### src/rtl/multi_cycle_control_if.sv
// Control bus between the multi-cycle controller and its datapath.
// Carries the opcode and memory handshake into the controller, and the
// datapath strobes, mux selects, debug state and retirement counter out.
//   master : controller side (drives strobes, samples op_code/mem_ready)
//   slave  : datapath side (drives op_code/mem_ready, samples strobes)
interface multi_cycle_control_if #(
    parameter int unsigned OP_W    = 6,
    parameter int unsigned ALUOP_W = 3,
    parameter int unsigned CNT_W   = 16
);
    logic [OP_W-1:0]    op_code;
    logic               mem_ready;
    logic               PCWrite;
    logic               PCWriteCond;
    logic               IorD;
    logic               IRWrite;
    logic               MemRead;
    logic               MemWrite;
    logic               MemtoReg;
    logic               RegDst;
    logic               RegWrite;
    logic               ALUSrcA;
    logic [1:0]         ALUSrcB;
    logic [1:0]         PCSource;
    logic [ALUOP_W-1:0] ALUop;
    logic [3:0]         state;
    logic               illegal_op;
    logic [CNT_W-1:0]   instr_count;

    modport master (
        input  op_code, mem_ready,
        output PCWrite, PCWriteCond, IorD, IRWrite, MemRead, MemWrite,
               MemtoReg, RegDst, RegWrite, ALUSrcA, ALUSrcB, PCSource,
               ALUop, state, illegal_op, instr_count
    );

    modport slave (
        output op_code, mem_ready,
        input  PCWrite, PCWriteCond, IorD, IRWrite, MemRead, MemWrite,
               MemtoReg, RegDst, RegWrite, ALUSrcA, ALUSrcB, PCSource,
               ALUop, state, illegal_op, instr_count
    );
endinterface

### src/rtl/multi_cycle_control.sv
// Multi-cycle processor control unit: a Moore FSM sequencing fetch, decode,
// memory, execute, write-back, branch, jump and trap steps, plus a saturating
// retired-instruction counter.
// Ports:
//   clk : clock, rising edge
//   rst : asynchronous active-high reset
//   bus : multi_cycle_control_if.master (op_code/mem_ready in, strobes out)
module multi_cycle_control #(
    parameter int unsigned OP_W    = 6,
    parameter int unsigned ALUOP_W = 3,
    parameter int unsigned CNT_W   = 16
) (
    input  logic                    clk,
    input  logic                    rst,
    multi_cycle_control_if.master   bus
);

    localparam logic [3:0] S_FETCH    = 4'd0;
    localparam logic [3:0] S_DECODE   = 4'd1;
    localparam logic [3:0] S_MEM_ADDR = 4'd2;
    localparam logic [3:0] S_MEM_RD   = 4'd3;
    localparam logic [3:0] S_MEM_WB   = 4'd4;
    localparam logic [3:0] S_MEM_WR   = 4'd5;
    localparam logic [3:0] S_R_EXEC   = 4'd6;
    localparam logic [3:0] S_R_WB     = 4'd7;
    localparam logic [3:0] S_I_EXEC   = 4'd8;
    localparam logic [3:0] S_I_WB     = 4'd9;
    localparam logic [3:0] S_BRANCH   = 4'd10;
    localparam logic [3:0] S_JUMP     = 4'd11;
    localparam logic [3:0] S_TRAP     = 4'd12;

    localparam logic [OP_W-1:0] OP_RTYPE = OP_W'(6'b000000);
    localparam logic [OP_W-1:0] OP_ADDI  = OP_W'(6'b001000);
    localparam logic [OP_W-1:0] OP_SUBI  = OP_W'(6'b001001);
    localparam logic [OP_W-1:0] OP_ANDI  = OP_W'(6'b001100);
    localparam logic [OP_W-1:0] OP_LW    = OP_W'(6'b100011);
    localparam logic [OP_W-1:0] OP_SW    = OP_W'(6'b101011);
    localparam logic [OP_W-1:0] OP_BEQ   = OP_W'(6'b000100);
    localparam logic [OP_W-1:0] OP_BNE   = OP_W'(6'b000101);
    localparam logic [OP_W-1:0] OP_BGT   = OP_W'(6'b000110);
    localparam logic [OP_W-1:0] OP_BGE   = OP_W'(6'b000111);
    localparam logic [OP_W-1:0] OP_BLE   = OP_W'(6'b001011);
    localparam logic [OP_W-1:0] OP_JUMP  = OP_W'(6'b000010);

    logic [3:0]       state_q, state_d;
    logic [OP_W-1:0]  op_q, op_d;
    logic [CNT_W-1:0] cnt_q, cnt_d;
    logic             retire_c;

    logic               pc_write, pc_write_cond, i_or_d, ir_write;
    logic               mem_read, mem_write, mem_to_reg, reg_dst, reg_write;
    logic               alu_src_a;
    logic [1:0]         alu_src_b, pc_source;
    logic [ALUOP_W-1:0] alu_op;

    // State, latched opcode and retirement counter
    always_ff @(posedge clk or posedge rst) begin
        if (rst) begin
            state_q <= S_FETCH;
            op_q    <= '0;
            cnt_q   <= '0;
        end else begin
            state_q <= state_d;
            op_q    <= op_d;
            cnt_q   <= cnt_d;
        end
    end

    // Next-state logic; retire_c marks the last cycle of a completed instruction
    always_comb begin
        state_d  = S_FETCH;
        op_d     = op_q;
        retire_c = 1'b0;
        case (state_q)
            S_FETCH:    state_d = bus.mem_ready ? S_DECODE : S_FETCH;
            S_DECODE: begin
                op_d = bus.op_code;
                case (bus.op_code)
                    OP_RTYPE:                                 state_d = S_R_EXEC;
                    OP_ADDI, OP_SUBI, OP_ANDI:                state_d = S_I_EXEC;
                    OP_LW, OP_SW:                             state_d = S_MEM_ADDR;
                    OP_BEQ, OP_BNE, OP_BGT, OP_BGE, OP_BLE:   state_d = S_BRANCH;
                    OP_JUMP:                                  state_d = S_JUMP;
                    default:                                  state_d = S_TRAP;
                endcase
            end
            S_MEM_ADDR: state_d = (op_q == OP_LW) ? S_MEM_RD : S_MEM_WR;
            S_MEM_RD:   state_d = bus.mem_ready ? S_MEM_WB : S_MEM_RD;
            S_MEM_WB: begin
                state_d  = S_FETCH;
                retire_c = 1'b1;
            end
            S_MEM_WR: begin
                state_d  = bus.mem_ready ? S_FETCH : S_MEM_WR;
                retire_c = bus.mem_ready;
            end
            S_R_EXEC:   state_d = S_R_WB;
            S_I_EXEC:   state_d = S_I_WB;
            S_R_WB, S_I_WB, S_BRANCH, S_JUMP: begin
                state_d  = S_FETCH;
                retire_c = 1'b1;
            end
            S_TRAP:     state_d = S_FETCH;
            default:    state_d = S_FETCH;
        endcase
        cnt_d = (retire_c && (cnt_q != '1)) ? cnt_q + CNT_W'(1) : cnt_q;
    end

    // Moore output decode; only FETCH looks at mem_ready to qualify the IR/PC load
    always_comb begin
        pc_write      = 1'b0;
        pc_write_cond = 1'b0;
        i_or_d        = 1'b0;
        ir_write      = 1'b0;
        mem_read      = 1'b0;
        mem_write     = 1'b0;
        mem_to_reg    = 1'b0;
        reg_dst       = 1'b0;
        reg_write     = 1'b0;
        alu_src_a     = 1'b0;
        alu_src_b     = 2'b00;
        pc_source     = 2'b00;
        alu_op        = '0;
        case (state_q)
            S_FETCH: begin
                mem_read  = 1'b1;
                alu_src_b = 2'b01;
                // Held off while in reset so no IR/PC load is seen before the first edge
                ir_write  = bus.mem_ready & ~rst;
                pc_write  = bus.mem_ready & ~rst;
            end
            S_DECODE:   alu_src_b = 2'b11;
            S_MEM_ADDR: begin
                alu_src_a = 1'b1;
                alu_src_b = 2'b10;
            end
            S_MEM_RD: begin
                mem_read = 1'b1;
                i_or_d   = 1'b1;
            end
            S_MEM_WB: begin
                reg_write  = 1'b1;
                mem_to_reg = 1'b1;
            end
            S_MEM_WR: begin
                mem_write = 1'b1;
                i_or_d    = 1'b1;
            end
            S_R_EXEC: begin
                alu_src_a = 1'b1;
                alu_op    = ALUOP_W'(3'b010);
            end
            S_R_WB: begin
                reg_write = 1'b1;
                reg_dst   = 1'b1;
            end
            S_I_EXEC: begin
                alu_src_a = 1'b1;
                alu_src_b = 2'b10;
                case (op_q)
                    OP_SUBI: alu_op = ALUOP_W'(3'b001);
                    OP_ANDI: alu_op = ALUOP_W'(3'b011);
                    default: alu_op = ALUOP_W'(3'b000);
                endcase
            end
            S_I_WB:     reg_write = 1'b1;
            S_BRANCH: begin
                alu_src_a     = 1'b1;
                pc_write_cond = 1'b1;
                pc_source     = 2'b01;
                case (op_q)
                    OP_BEQ:  alu_op = ALUOP_W'(3'b001);
                    OP_BNE:  alu_op = ALUOP_W'(3'b100);
                    OP_BGT:  alu_op = ALUOP_W'(3'b101);
                    OP_BGE:  alu_op = ALUOP_W'(3'b110);
                    OP_BLE:  alu_op = ALUOP_W'(3'b111);
                    default: alu_op = ALUOP_W'(3'b000);
                endcase
            end
            S_JUMP: begin
                pc_write  = 1'b1;
                pc_source = 2'b10;
            end
            default: ;
        endcase
    end

    assign bus.PCWrite     = pc_write;
    assign bus.PCWriteCond = pc_write_cond;
    assign bus.IorD        = i_or_d;
    assign bus.IRWrite     = ir_write;
    assign bus.MemRead     = mem_read;
    assign bus.MemWrite    = mem_write;
    assign bus.MemtoReg    = mem_to_reg;
    assign bus.RegDst      = reg_dst;
    assign bus.RegWrite    = reg_write;
    assign bus.ALUSrcA     = alu_src_a;
    assign bus.ALUSrcB     = alu_src_b;
    assign bus.PCSource    = pc_source;
    assign bus.ALUop       = alu_op;
    assign bus.state       = state_q;
    assign bus.illegal_op  = (state_q == S_TRAP);
    assign bus.instr_count = cnt_q;

endmodule

### src/flat_wrapper.sv
// flat-port wrapper written by rule: the top's interface ports become plain ports
module multi_cycle_control_flat 
#(
    parameter int unsigned OP_W    = 6,
    parameter int unsigned ALUOP_W = 3,
    parameter int unsigned CNT_W   = 16
)
  (clk, rst, bus_op_code, bus_mem_ready, bus_PCWrite, bus_PCWriteCond, bus_IorD, bus_IRWrite, bus_MemRead, bus_MemWrite, bus_MemtoReg, bus_RegDst, bus_RegWrite, bus_ALUSrcA, bus_ALUSrcB, bus_PCSource, bus_ALUop, bus_state, bus_illegal_op, bus_instr_count);
  multi_cycle_control_if #(.OP_W(OP_W), .ALUOP_W(ALUOP_W), .CNT_W(CNT_W)) bus_i ();
  input  logic clk;
  input  logic rst;
  input wire logic [$bits(bus_i.op_code)-1:0] bus_op_code;
  input wire logic [$bits(bus_i.mem_ready)-1:0] bus_mem_ready;
  output wire logic [$bits(bus_i.PCWrite)-1:0] bus_PCWrite;
  output wire logic [$bits(bus_i.PCWriteCond)-1:0] bus_PCWriteCond;
  output wire logic [$bits(bus_i.IorD)-1:0] bus_IorD;
  output wire logic [$bits(bus_i.IRWrite)-1:0] bus_IRWrite;
  output wire logic [$bits(bus_i.MemRead)-1:0] bus_MemRead;
  output wire logic [$bits(bus_i.MemWrite)-1:0] bus_MemWrite;
  output wire logic [$bits(bus_i.MemtoReg)-1:0] bus_MemtoReg;
  output wire logic [$bits(bus_i.RegDst)-1:0] bus_RegDst;
  output wire logic [$bits(bus_i.RegWrite)-1:0] bus_RegWrite;
  output wire logic [$bits(bus_i.ALUSrcA)-1:0] bus_ALUSrcA;
  output wire logic [$bits(bus_i.ALUSrcB)-1:0] bus_ALUSrcB;
  output wire logic [$bits(bus_i.PCSource)-1:0] bus_PCSource;
  output wire logic [$bits(bus_i.ALUop)-1:0] bus_ALUop;
  output wire logic [$bits(bus_i.state)-1:0] bus_state;
  output wire logic [$bits(bus_i.illegal_op)-1:0] bus_illegal_op;
  output wire logic [$bits(bus_i.instr_count)-1:0] bus_instr_count;
  assign bus_i.op_code = bus_op_code;
  assign bus_i.mem_ready = bus_mem_ready;
  assign bus_PCWrite = bus_i.PCWrite;
  assign bus_PCWriteCond = bus_i.PCWriteCond;
  assign bus_IorD = bus_i.IorD;
  assign bus_IRWrite = bus_i.IRWrite;
  assign bus_MemRead = bus_i.MemRead;
  assign bus_MemWrite = bus_i.MemWrite;
  assign bus_MemtoReg = bus_i.MemtoReg;
  assign bus_RegDst = bus_i.RegDst;
  assign bus_RegWrite = bus_i.RegWrite;
  assign bus_ALUSrcA = bus_i.ALUSrcA;
  assign bus_ALUSrcB = bus_i.ALUSrcB;
  assign bus_PCSource = bus_i.PCSource;
  assign bus_ALUop = bus_i.ALUop;
  assign bus_state = bus_i.state;
  assign bus_illegal_op = bus_i.illegal_op;
  assign bus_instr_count = bus_i.instr_count;
  multi_cycle_control #(.OP_W(OP_W), .ALUOP_W(ALUOP_W), .CNT_W(CNT_W)) u_core (.clk(clk), .rst(rst), .bus(bus_i));
endmodule
### config.mk
export PLATFORM = asap7
export DESIGN_NAME = multi_cycle_control_flat
export DESIGN_NICKNAME = d
export VERILOG_FILES = /design/src/rtl/multi_cycle_control_if.sv /design/src/rtl/multi_cycle_control.sv /design/src/flat_wrapper.sv
export SDC_FILE = /design/constraint.sdc
export NUM_CORES = 1
export LEC_CHECK = 0
export BUFFER_PORTS_ARGS = -buffer_cell BUFx2_ASAP7_75t_R
export CORE_ASPECT_RATIO = 1.1
export CORE_MARGIN = 1
export CORE_UTILIZATION = 45
export CORNER = TC
export CTS_CLUSTER_SIZE = 12
export DETAILED_ROUTE_END_ITERATION = 8
export PLACE_DENSITY = 0.71
export SLEW_MARGIN = 20
export SYNTH_ARGS = -nofsm -noshare
export SYNTH_HDL_FRONTEND = slang
export SYNTH_SLANG_ARGS = --single-unit
### constraint.sdc
# times in ps, capacitances in fF
create_clock -name clk -period 318 [get_ports clk]
set_input_delay 63.6 -clock clk [delete_from_list [all_inputs] [get_ports clk]]
set_output_delay 63.6 -clock clk [all_outputs]
set_load 2 [all_outputs]
Word level (Yosys, flattened, before mapping)
Cells that the tools add are included.
{ "word_totals": {"reg_bits": 26, "inputBits": 9, "elab_cells": 72} }
{ "op_classes": {"bitwise_logic": 2, "n_addsub": 1, "n_eq_ne": 32, "mux": 22, "reduce_logical": 12} }
{ "ops": {"columns": ["operator", "n"], "rows": [
  ["== test 6 x 3 -> 1 bit (second input constant)", 8],
  ["== test 6 x 4 -> 1 bit (second input constant)", 7],
  ["case mux 4 bit (7 select lines)", 1],
  ["== test 4 bit (second input constant)", 5],
  ["case mux 4 bit (5 select lines)", 1],
  ["== test 6 bit (second input constant)", 3],
  ["adder 16 x 1 -> 16 bit (second input constant)", 1],
  ["== test 4 x 3 -> 1 bit (second input constant)", 4],
  ["!= test 16 bit (second input constant)", 1],
  ["case mux 3 bit (5 select lines)", 1],
  ["2-to-1 mux 1 bit", 10],
  ["OR reduction 5 bit", 2],
  ["2-to-1 mux 3 bit", 3],
  ["case mux 3 bit (3 select lines)", 1],
  ["== test 4 x 2 -> 1 bit (second input constant)", 2],
  ["case mux 2 bit (2 select lines)", 2],
  ["OR reduction 2 bit", 4],
  ["== test 6 x 2 -> 1 bit (second input constant)", 1],
  ["logical NOT 6 bit", 1],
  ["case mux 2 bit (3 select lines)", 1],
  ["OR reduction 3 bit", 2],
  ["== test 4 x 1 -> 1 bit (second input constant)", 1],
  ["logical NOT 4 bit", 1],
  ["case mux 1 bit (2 select lines)", 2],
  ["other kinds (4)", 4]
]} }

Depth between registers and ports, before layout
Gate-level depths: netlist of run 1.
{ "logic_depth": {"word_depth": 4, "depth_mapped": 6, "ltp_nobuf": 5} }

Worst setup path before layout of run 1
No wires, ideal clock.
{ "synth_path": {"kind": "input port to output port", "startpoint": "input port rst", "endpoint": "output port bus_PCWrite", "path_stages": 3, "arrival_ps": 232.2, "setup_slack_ps": 22.2, "n_path_buf": 0, "cell_sequence": "INVx1 -> AND4x1 -> OR2x2"} }
{ "synth_between": {"elab_chain_cells": 3} }
{ "synth_lines": {"columns": ["element", "line", "rtl"], "rows": [
  ["start: declaration", "flat_wrapper.sv:11", "input logic rst;"],
  ["inverter 1 bit", "multi_cycle_control.sv:130", "pc_write = bus.mem_ready & ~rst;"],
  ["bitwise AND 1 bit", "multi_cycle_control.sv:130", null],
  ["case mux 1 bit (2 select lines)", "multi_cycle_control.sv:124", "case (state_q)"],
  ["end: declaration", "flat_wrapper.sv:14", "output wire logic [$bits(bus_i.PCWrite)-1:0] bus_PCWrite;"]
]} }
No other way between the ends.

Worst setup path after layout of run 1
{ "layout_path": {"startpoint": "register u_core.state_q[1], in the netlist u_core.bus.state[1]", "endpoint": "output port bus_ALUop[1]"} }
{ "layout_between": {"elab_chain_cells": 2} }
{ "layout_lines": {"columns": ["element", "line", "rtl"], "rows": [
  ["start: declaration", "multi_cycle_control.sv:45", "logic [3:0] state_q, state_d;"],
  ["start signal: assignment", "multi_cycle_control.sv:63", "state_q <= state_d;"],
  ["== test 4 bit / == test 4 x 3 -> 1 bit (equally long branches)", "multi_cycle_control.sv:124", null],
  ["case mux 3 bit (3 select lines) *", "multi_cycle_control.sv:124", null],
  ["end: declaration", "flat_wrapper.sv:26", "output wire logic [$bits(bus_i.ALUop)-1:0] bus_ALUop;"]
]} }
Mark *: on every way between the ends. The rest lies on a longest branch, timed or not.

==> metrics.txt, run 1 <==
Final setup viols 3; Initial Util 46.5%; fraction of layout cells with a size suffix above 1 39.9%; clock latency on the worst-skew pair about 53 ps; Core Area 56.7 µm²; Post-Place Cell Area roughly 33 µm²; register area 9.86 µm²; placed cell count 334; pin count of the biggest net entering global routing 27; status complete, but fails checks; drt first pass iters 4; M3 WL 247 µm; M2 wire length 209 µm; syn avg cell area 0.130 µm²; startpoint types register; crit path capture type output port; Cell Area, Synth ~26 µm²; Worst Tran Pin Value between 80 and 90 ps; post-detail-place hpwl between 400 and 500 µm; Area Overhead vs Synth 30.6%; RSZ-0062 raised after global routing true; final worst slack -19.4 ps; fin util 60.7%; #FFs+latches synth 26; Die W 9.30 µm; sequential area share after synthesis 37.4%; CTS Buf Count 3; Final Skew about 6.4 ps; Non-Filler Instances 349; die area 93.2 µm²; Final GP Congestion 0.562; Worst EP required ~250 ps; worst slack at placement 30.1 ps; ANT nets after route 0; count of cell types in the netlist 33; relative slew slack 73.4%; I/O pin cnt 47; fin area 34.4 µm²; Max clock buf depth 2; Max Freq between 2 and 3 GHz; Gate Count Post-Synth 203; Nets 301; worst-path maximum fanout 4; depth of the CTS H-tree 1; CTS Root Cell BUFx2; vias in the first global route 1985; Synth warnings 1; Comb pwr share 62.8%; first-pass GRT wire length 880 µm; Fill cells 337; DRC Markers 0; Seq pwr share a little under a third; max cap viols 0; grt total ovfl 0; Fin. Hold Viols 0; antenna diode count 0; Sw Share 42.9%; routed wire length 531 µm; Internal 326 µW; Total Routing Usage GR just over 7%; maximum vdd ir drop 3360 µV; Final min period 337 ps; PD cells 16600 mW/mm²; Iter 0 DRT Violations 21; Max Slew Vio Count 0; fin crit share 106%; Leakage roughly 28 nW; Site Rows 29; CP Class register to output port; TNS Setup -50.1 ps; TritonCTS clock tree built; CTS sink count 26; worst min path class primary input to register; Die Height 10.0 µm; hold slack 31.6 ps; multi-input logic area 14.7 µm²; hold_buf cts 0; drt wl/cell 1.52 µm; Sw Pwr between 200 and 250 µW; failing checks negative setup slack; clock-pin transition on the worst setup and hold timing paths 44 ps; port bufs 46; via count roughly 2100; Worst EP arrival 274 ps; drt via density 6.05; WL M4 just under 50 µm; total power about 570 µW; clock power share between 7 and 8%
==> worst max-delay path: stages (launching register included) <==
cell	delay, ps
DFFASRHQNx1	71
INVx1	17
AND2x2	24
AND4x1	41
AO33x2	35
AO21x1	16
BUFx3	18
==> cell type report <==
type | count | share of cell area [%]
tie cells | 26 | 3.31
flip-flops and latches | 26 | 28.6
multi-input cells | 137 | 42.7
inverters | 32 | 4.24
well taps | 58 | 4.92
clock buffers | 3 | 0.636
repair buffers | 66 | 15.3
clock inverters | 1 | 0.212
==> cells by family after synthesis <==
kind of cell / count (synthesis) / synth area share, %
other: 1 / 0.166
AO/OA/AOI/OAI: 44 / 18.3
buffers and inverters: 39 / 7.53
AND/OR/NAND/NOR: 80 / 28.3
XOR/XNOR: 13 / 8.30
flip-flops: 26 / 37.4
==> final timing paths <==
kind                                      startpoint  slack, ps                    endpoint  cells past startpoint
setup / recovery                 u_core.bus.state[1]        -19                bus_ALUop[1]                      6
setup reg to reg           u_core.bus.instr_count[1]         28   u_core.bus.instr_count[2]                      5
max in group asynchronous                        rst        244              u_core.op_q[3]                      3
min in group asynchronous                        rst         43  u_core.bus.instr_count[14]                      3
hold / removal                        bus_op_code[3]         32              u_core.op_q[3]                      2
hold reg to reg                       u_core.op_q[4]         66              u_core.op_q[4]                      1
==> Yosys cell counts <==
| library cell | n | share of area (%) |
|---|---|---|
| INVx1 | 29 | 4.8 |
| DFFASRHQNx1 | 26 | 37 |
| AND2x2 | 14 | 4.6 |
| NOR2x1 | 14 | 4.6 |
| AO21x1 | 13 | 4.3 |
| OA21x2 | 10 | 3.9 |
| AND3x1 | 9 | 3.0 |
| OR4x1 | 9 | 3.5 |
| NAND2x1 | 8 | 2.7 |
| OR2x2 | 7 | 2.3 |
| OR3x1 | 7 | 2.3 |
| XNOR2x1 | 7 | 4.6 |
| AND4x1 | 6 | 2.3 |
| AO32x1 | 6 | 2.7 |
| BUFx2 | 6 | 1.7 |
| AOI21x1 | 5 | 2.2 |
| XNOR2x2 | 5 | 3.0 |
| OR5x1 | 3 | 1.3 |
| AO22x1 | 2 | 1.0 |
| INVx2 | 2 | 0.44 |
| OA211x2 | 2 | 0.89 |
| OAI21x1 | 2 | 0.89 |
| AND5x1 | 1 | 0.44 |
| AO222x2 | 1 | 0.66 |
| AO33x2 | 1 | 0.55 |
| AOI211x1 | 1 | 0.66 |
| AOI22x1 | 1 | 0.55 |
| BUFx3 | 1 | 0.33 |
| INVx3 | 1 | 0.28 |
| NAND3x1 | 1 | 0.61 |
| NOR2x2 | 1 | 0.55 |
| TIEHIx1 | 1 | 0.17 |
| XOR2x2 | 1 | 0.61 |
==> placed cells by master, fill, tap and decap left out, drive strengths merged, types with 7 or more instances in the layout <==
master / netlist / routed
OR4: 9 / 9
AND2: 14 / 14
AO21: 13 / 13
AND3: 9 / 9
DFFASRHQN: 26 / 26
XNOR2: 12 / 12
INV: 32 / 33
NOR2: 15 / 15
OR3: 7 / 7
NAND2: 8 / 8
BUF: 7 / 69
OA21: 10 / 10
OR2: 7 / 7
TIEHI: 1 / 26
==> what timing repair did <==
| item | in CTS | in global routing |
|---|---|---|
| cloned | 0 | 0 |
| setup buffers | 11 | 1 |
| resized for setup | 6 | 4 |
| pin swaps | 4 | 1 |
| endpoints found under the setup margin | 10 | 7 |
==> metal layers <==
metal | part of all wire (%) | vias up | track usage (%)
M1 | - | 834 | -
M2 | 39 | 1120 | 16.1
M3 | 47 | 133 | 14.0
M4 | 9.2 | 23 | 1.61
M5 | 4.7 | 0 | 2.99
M6 | 0 | 0 | 0
M7 | 0 | - | 0
==> power groups by stage <==
stage,sequential [mW],combinational (mW),clock [mW]
floorplan,0.177,0.242,0
global placement,0.176,0.322,0
detailed placement,0.177,0.322,0
CTS,0.171,0.355,0.0421
global route,0.175,0.375,0.0442
finish,0.171,0.359,0.0413
==> sequential cells by signal, indices dropped and copies added, names as in the netlist <==
signal / cells
u_core.bus.state: 4
u_core.bus.instr_count: 16
u_core.op_q: 6
(Power assumes the default switching activity.)
==> run 2, diff against run 1 <==
Settings changed: GPL_TIMING_DRIVEN set to 0, REMOVE_ABC_BUFFERS set to 1.
Clock period 318 ps to 364 ps, I/O delays scaled along.
==> metrics.txt, run 2 (same netlist as run 1, synthesis figures left out) <==
drt wl/cell 1.56 µm; placed cell count 325; status complete, no violations; worst min-delay path startpoint bus_op_code[3]; total power 470 µW; Final Skew 5.02 ps; grt total ovfl 0; GRT busiest layer M3; Die W 9.30 µm; commonest cells after routing, fill and taps aside 48 x BUFx2, 27 x INVx1, 26 x DFFASRHQNx1, 26 x TIEHIx1, 14 x NOR2x1; Max Freq 2.83 GHz; Max Slew Vio Count 0; Fin. Hold Viols 0; relative slew slack 63.1%; fraction of layout cells with a size suffix above 1 about 38%; first-pass GRT wire length 865 µm; Leakage 26.2 nW; Final setup viols 0; Final min period about 350 ps; maximum vdd ir drop slightly above 3000 µV; pin count of the biggest net entering global routing 28; GR Layer Usage M2 14.2%; antenna diode count 0; Max clock buf depth 2; fin crit share 97.2%; Nets 291; hold slack 38.5 ps; worst min path class primary input to register; CP Class register to output port; WHS Endpoint u_core.op_q[3]; M4 Use GR 2.05%; Worst EP arrival 281 ps; Area Overhead vs Synth 26.4%; fin util around three fifths; die area around 93 µm²; routed wire length 529 µm; drt first pass iters 3; CTS Buf Count 3; Fill cells 364; DRC Markers 0; Die Height 10.0 µm; FF-to-FF Start u_core.bus.instr_count[0]; Post-Place Cell Area about 32 µm²; GR Layer Usage M3 15.3%; vias in the first global route 1919; I/O pin cnt 47; ANT nets after route 0; TritonCTS clock tree built; Reg2Reg Capture Point u_core.bus.instr_count[2]; PD cells 14100 mW/mm²; worst-path maximum fanout 4; Site Rows 29; CTS Root Cell BUFx2; CTS sink count 26; Total Routing Usage GR 7.07%; Worst EP required 291 ps; R2R depth 5; startpoint types register; Initial Util roughly 47%; clock-pin transition on the worst setup and hold timing paths 47 ps; clock latency on the worst-skew pair approximately 52 ps; port bufs 46; WHS Path Cells 2; post-detail-place hpwl 402 µm; depth of the CTS H-tree 1; Largest register FFs 16; crit path capture type output port; drt via density 6.27; Core Area 56.7 µm²; reg-to-reg setup timing slack ~60 ps; Iter 0 DRT Violations 36; Final GP Congestion ~0.54; most common cell after layout, fill and taps aside BUFx2; Non-Filler Instances roughly 340; fin area 33.3 µm²; Worst Tran Pin Value around 120 ps; max cap viols 0; via count 2126; RSZ-0062 raised after global routing false; hold_buf cts 0
-- run 2: cell types whose count changed in the layout (fill, tap and decap cells not counted), sizes merged --
cell	delta
BUF	-10
-- run 2: layout make-up --
class / instances / area [µm²] / share of cell area [%]
clock inverters: 1 / 0.0729 / 0.219
flip-flops and latches: 26 / 9.86 / 29.6
tie cells: 26 / 1.14 / 3.42
well taps: 58 / 1.69 / 5.08
repair buffers: 56 / 4.30 / 12.9
inverters: 32 / 1.49 / 4.47
multi-input cells: 137 / 14.5 / 43.7
clock buffers: 3 / 0.219 / 0.657
-- run 2: worst max-delay path by stage --
stage | from | to | slack [ps] | cells past startpoint
floorplan | u_core.bus.state[1] | bus_ALUop[1] | 38 | 5
global placement | rst | bus_PCWrite | 0.02 | 5
detailed placement | rst | bus_PCWrite | -1 | 5
CTS | u_core.bus.state[1] | bus_ALUop[1] | 2 | 6
global route | u_core.bus.state[1] | bus_ALUop[1] | 0.5 | 6
finish | u_core.bus.state[1] | bus_ALUop[1] | 10 | 6
-- run 2: per-stage QoR --
stage               worst slack, ps  TNS (ps)
global placement             0.0228         0
detailed placement            -1.18     -1.18
CTS                            1.71         0
floorplan                      37.7         0
finish                         10.2         0
global route                  0.514         0
-- run 2: worst max-delay path, cell delays in order, from the launching register on --
cell	delay [ps]
DFFASRHQNx1	77
INVx2	20
AND2x4	23
AND4x2	40
AO33x2	31
AO21x1	17
BUFx3	19
-- run 2: power breakdown --
part | switching, mW | internal [mW]
Combinational | 0.145 | 0.135
Sequential | 0.0347 | 0.119
Clock | 0.0272 | 0.00981
-- run 2: what timing repair did --
action / in CTS / in global routing
gates resized for setup: 2 / 4
setup buffers: 8 / 2
pin swaps: 0 / 1
setup endpoints to repair: 5 / 2
-- run 2: routing by layer --
metal	vias to the layer above	routed length [µm]
M6	0	0
M1	813	-
M3	129	273
M7	-	0
M4	29	48
M5	0	28
M2	1155	179
==> run 3, diff against run 2 <==
Settings changed: ABC_AREA set to 1, PLACE_DENSITY 0.71 to 0.7.
Clock period 364 ps to 430 ps, I/O delays scaled along.
==> metrics.txt, run 3 <==
status complete, no violations; relative slew slack between 80% and 90%; CTS Root Cell BUFx2; Largest register FFs 16; DRC Markers 0; Final setup viols 0; #FFs+latches synth 26; Iter 0 DRT Violations 26; syn avg cell area 0.123 µm²; Fill cells 393; routed wire length 510 µm; Gate Count Post-Synth 252; M2 wire length 196 µm; TritonCTS clock tree built; vias in the first global route 2142; reg-to-reg setup timing slack 113 ps; FF-to-FF Start u_core.bus.instr_count[0]; worst min path class primary input to async pin; Final min period 389 ps; ANT nets after route 0; Die Height 10.7 µm; M3 WL between 200 and 300 µm; worst-path maximum fanout 5; Die W 9.91 µm; commonest cells after routing, fill and taps aside 49 x BUFx2, 46 x NAND2x1, 42 x INVx1, 28 x NOR2x1; Critical Path Start u_core.bus.state[2]; most frequent cells after synthesis 46 x NAND2x1, 42 x INVx1, 28 x NOR2x1; hold_buf cts 0; most common cell in the netlist NAND2x1; Synth top area share 31.8%; grt total ovfl 0; most common cell after layout, fill and taps aside BUFx2; Nets 338; Max Slew Vio Count 0; Initial Util about 47%; Max clock buf depth 2; Synth Flop Type DFFASRHQNx1; RSZ-0062 raised after global routing false; TNS Setup 0 ps; Worst EP required 344 ps; drt via density 5.55; WL M4 39 µm; CP max stage delay 91 ps; Synth warnings 1; CP max stage cell DFFASRHQNx1; Cell Area, Synth between 30 and 40 µm²; Fin. Hold Viols 0; main area contributors after synthesis DFFASRHQNx1 32%, NAND2x1 13%, NOR2x1 7.9%, OAI21x1 7.9%, XOR2x2 7.8%; sequential area share after synthesis between 30% and 40%; CTS sink count 26; clock-pin transition on the worst setup and hold timing paths 44 ps; Async S/R FF share, synth between 90% and 100%; crit path capture type output port; Max Freq 2.57 GHz; fraction of layout cells with a size suffix above 1 29.7%; pin count of the biggest net entering global routing 29; Reg2Reg Capture Point u_core.bus.instr_count[0]; fin util 57.0%; Leakage about 30 nW; post-detail-place hpwl 435 µm; via count 2159; clock latency on the worst-skew pair between 50 and 60 ps; Post-CTS Setup Bufs 0; PD cells 9580 mW/mm²; crit path to bus_ALUop[1]; Area Overhead vs Synth 21.4%; CTS resizes 0; Worst Tran Pin Value roughly 63 ps; first-pass GRT wire length 864 µm; count of cell types in the netlist 28; depth of the CTS H-tree 1; I/O pin cnt between 40 and 50; R2R depth 8; Final GP Congestion approximately 0.54; drt wl/cell 1.31 µm; port bufs 46; Post-Place Cell Area between 30 and 40 µm²; critical-path cell list INVx3 -> NOR2x1 -> INVx1 -> NOR2x1 -> INVx1 -> OAI21x1 -> AO21x1 -> BUFx2; CTS Buf Count 3; die area 106 µm²; Core Area 66.0 µm²; fin crit share roughly 90%; drt first pass iters 2; Final Skew 5.45 ps; largest area contributor in the netlist DFFASRHQNx1; Worst EP arrival a little over 300 ps; fin area 37.6 µm²; max cap viols 0; antenna diode count 0; maximum vdd ir drop 2100 µV; CP Class register to output port; Site Rows 31; startpoint types register; Total Routing Usage GR 6.10%
## run 3: changes by cell type in the layout (fill, tap and decap cells not counted), sizes merged, moves of 6 or more
cell / change
NAND2: +40
INV: +12
OR2: -7
OAI21: +19
NOR2: +17
AO32: -6
OA21: -8
XOR2: +14
OR4: -8
XNOR2: -11
## run 3: per-layer routing
metal | part of all wire (%) | vias to the layer above | track usage (%)
M5 | 4.1 | 0 | 2.19
M7 | 0 | - | 0
M4 | 7.6 | 21 | 1.46
M6 | 0 | 0 | 0
M2 | 38 | 1162 | 12.5
M3 | 50 | 77 | 13.3
M1 | - | 899 | -
## run 3: final cells by class
class                   count  area (µm²)  share of cell area, %
tie cells                  26        1.14                   3.02
multi-input cells         176        18.5                   49.1
well taps                  62        1.81                   4.80
repair buffers             51        4.08                   10.8
clock buffers               3       0.219                  0.581
inverters                  45        2.07                   5.50
flip-flops and latches     26        9.86                   26.2
## run 3: where the power goes
| group | leakage [nW] | switching (mW) | internal, mW |
|---|---|---|---|
| clock | 0.205 | 0.0206 | 0.00735 |
| sequential | 3.99 | 0.0234 | 0.0795 |
| combinational | 25.6 | 0.131 | 0.0992 |
| total | 29.8 | 0.175 | 0.186 |
## run 3: worst min-delay path by stage
stage	to	slack [ps]
4_1_cts	u_core.op_q[4]	53
3_5_place_dp	u_core.bus.instr_count[15]	72
2_1_floorplan	u_core.op_q[5]	72
3_3_place_gp	u_core.bus.instr_count[15]	71
6_report	u_core.bus.instr_count[4]	35
5_1_grt	u_core.bus.instr_count[4]	34
## run 3: logic make-up (layout without fill, tap and decap cells)
family	after synthesis	in the layout	share of synthesized area [%]
DFF	26	26	31.8
xor gates and xnor gates	16	16	8.28
AOI/OAI and AO/OA	40	40	14.1
buffers and inverters	49	99	8.51
other	1	26	0.141
and+or+nand+nor	120	120	37.2
## run 3: worst max-delay path: cells and delay by family, from the launching register on
family | cells | cell delay [ps]
buffers and inverters | 4 | 83
AO/OA/AOI/OAI | 2 | 34
AND/OR/NAND/NOR | 2 | 44
flip-flops | 1 | 91
## run 3: per-stage QoR
stage / std cells / hold slack, ps / setup slack [ps] / power (mW)
2_1_floorplan: 273 / 71.7 / 65.6 / 0.281
3_3_place_gp: 381 / 71.0 / 45.1 / 0.322
3_5_place_dp: 384 / 72.3 / 70.5 / 0.336
4_1_cts: 387 / 52.9 / 40.7 / 0.362
5_1_grt: 389 / 33.8 / 27.6 / 0.377
6_report: 389 / 35.3 / 41.4 / 0.361
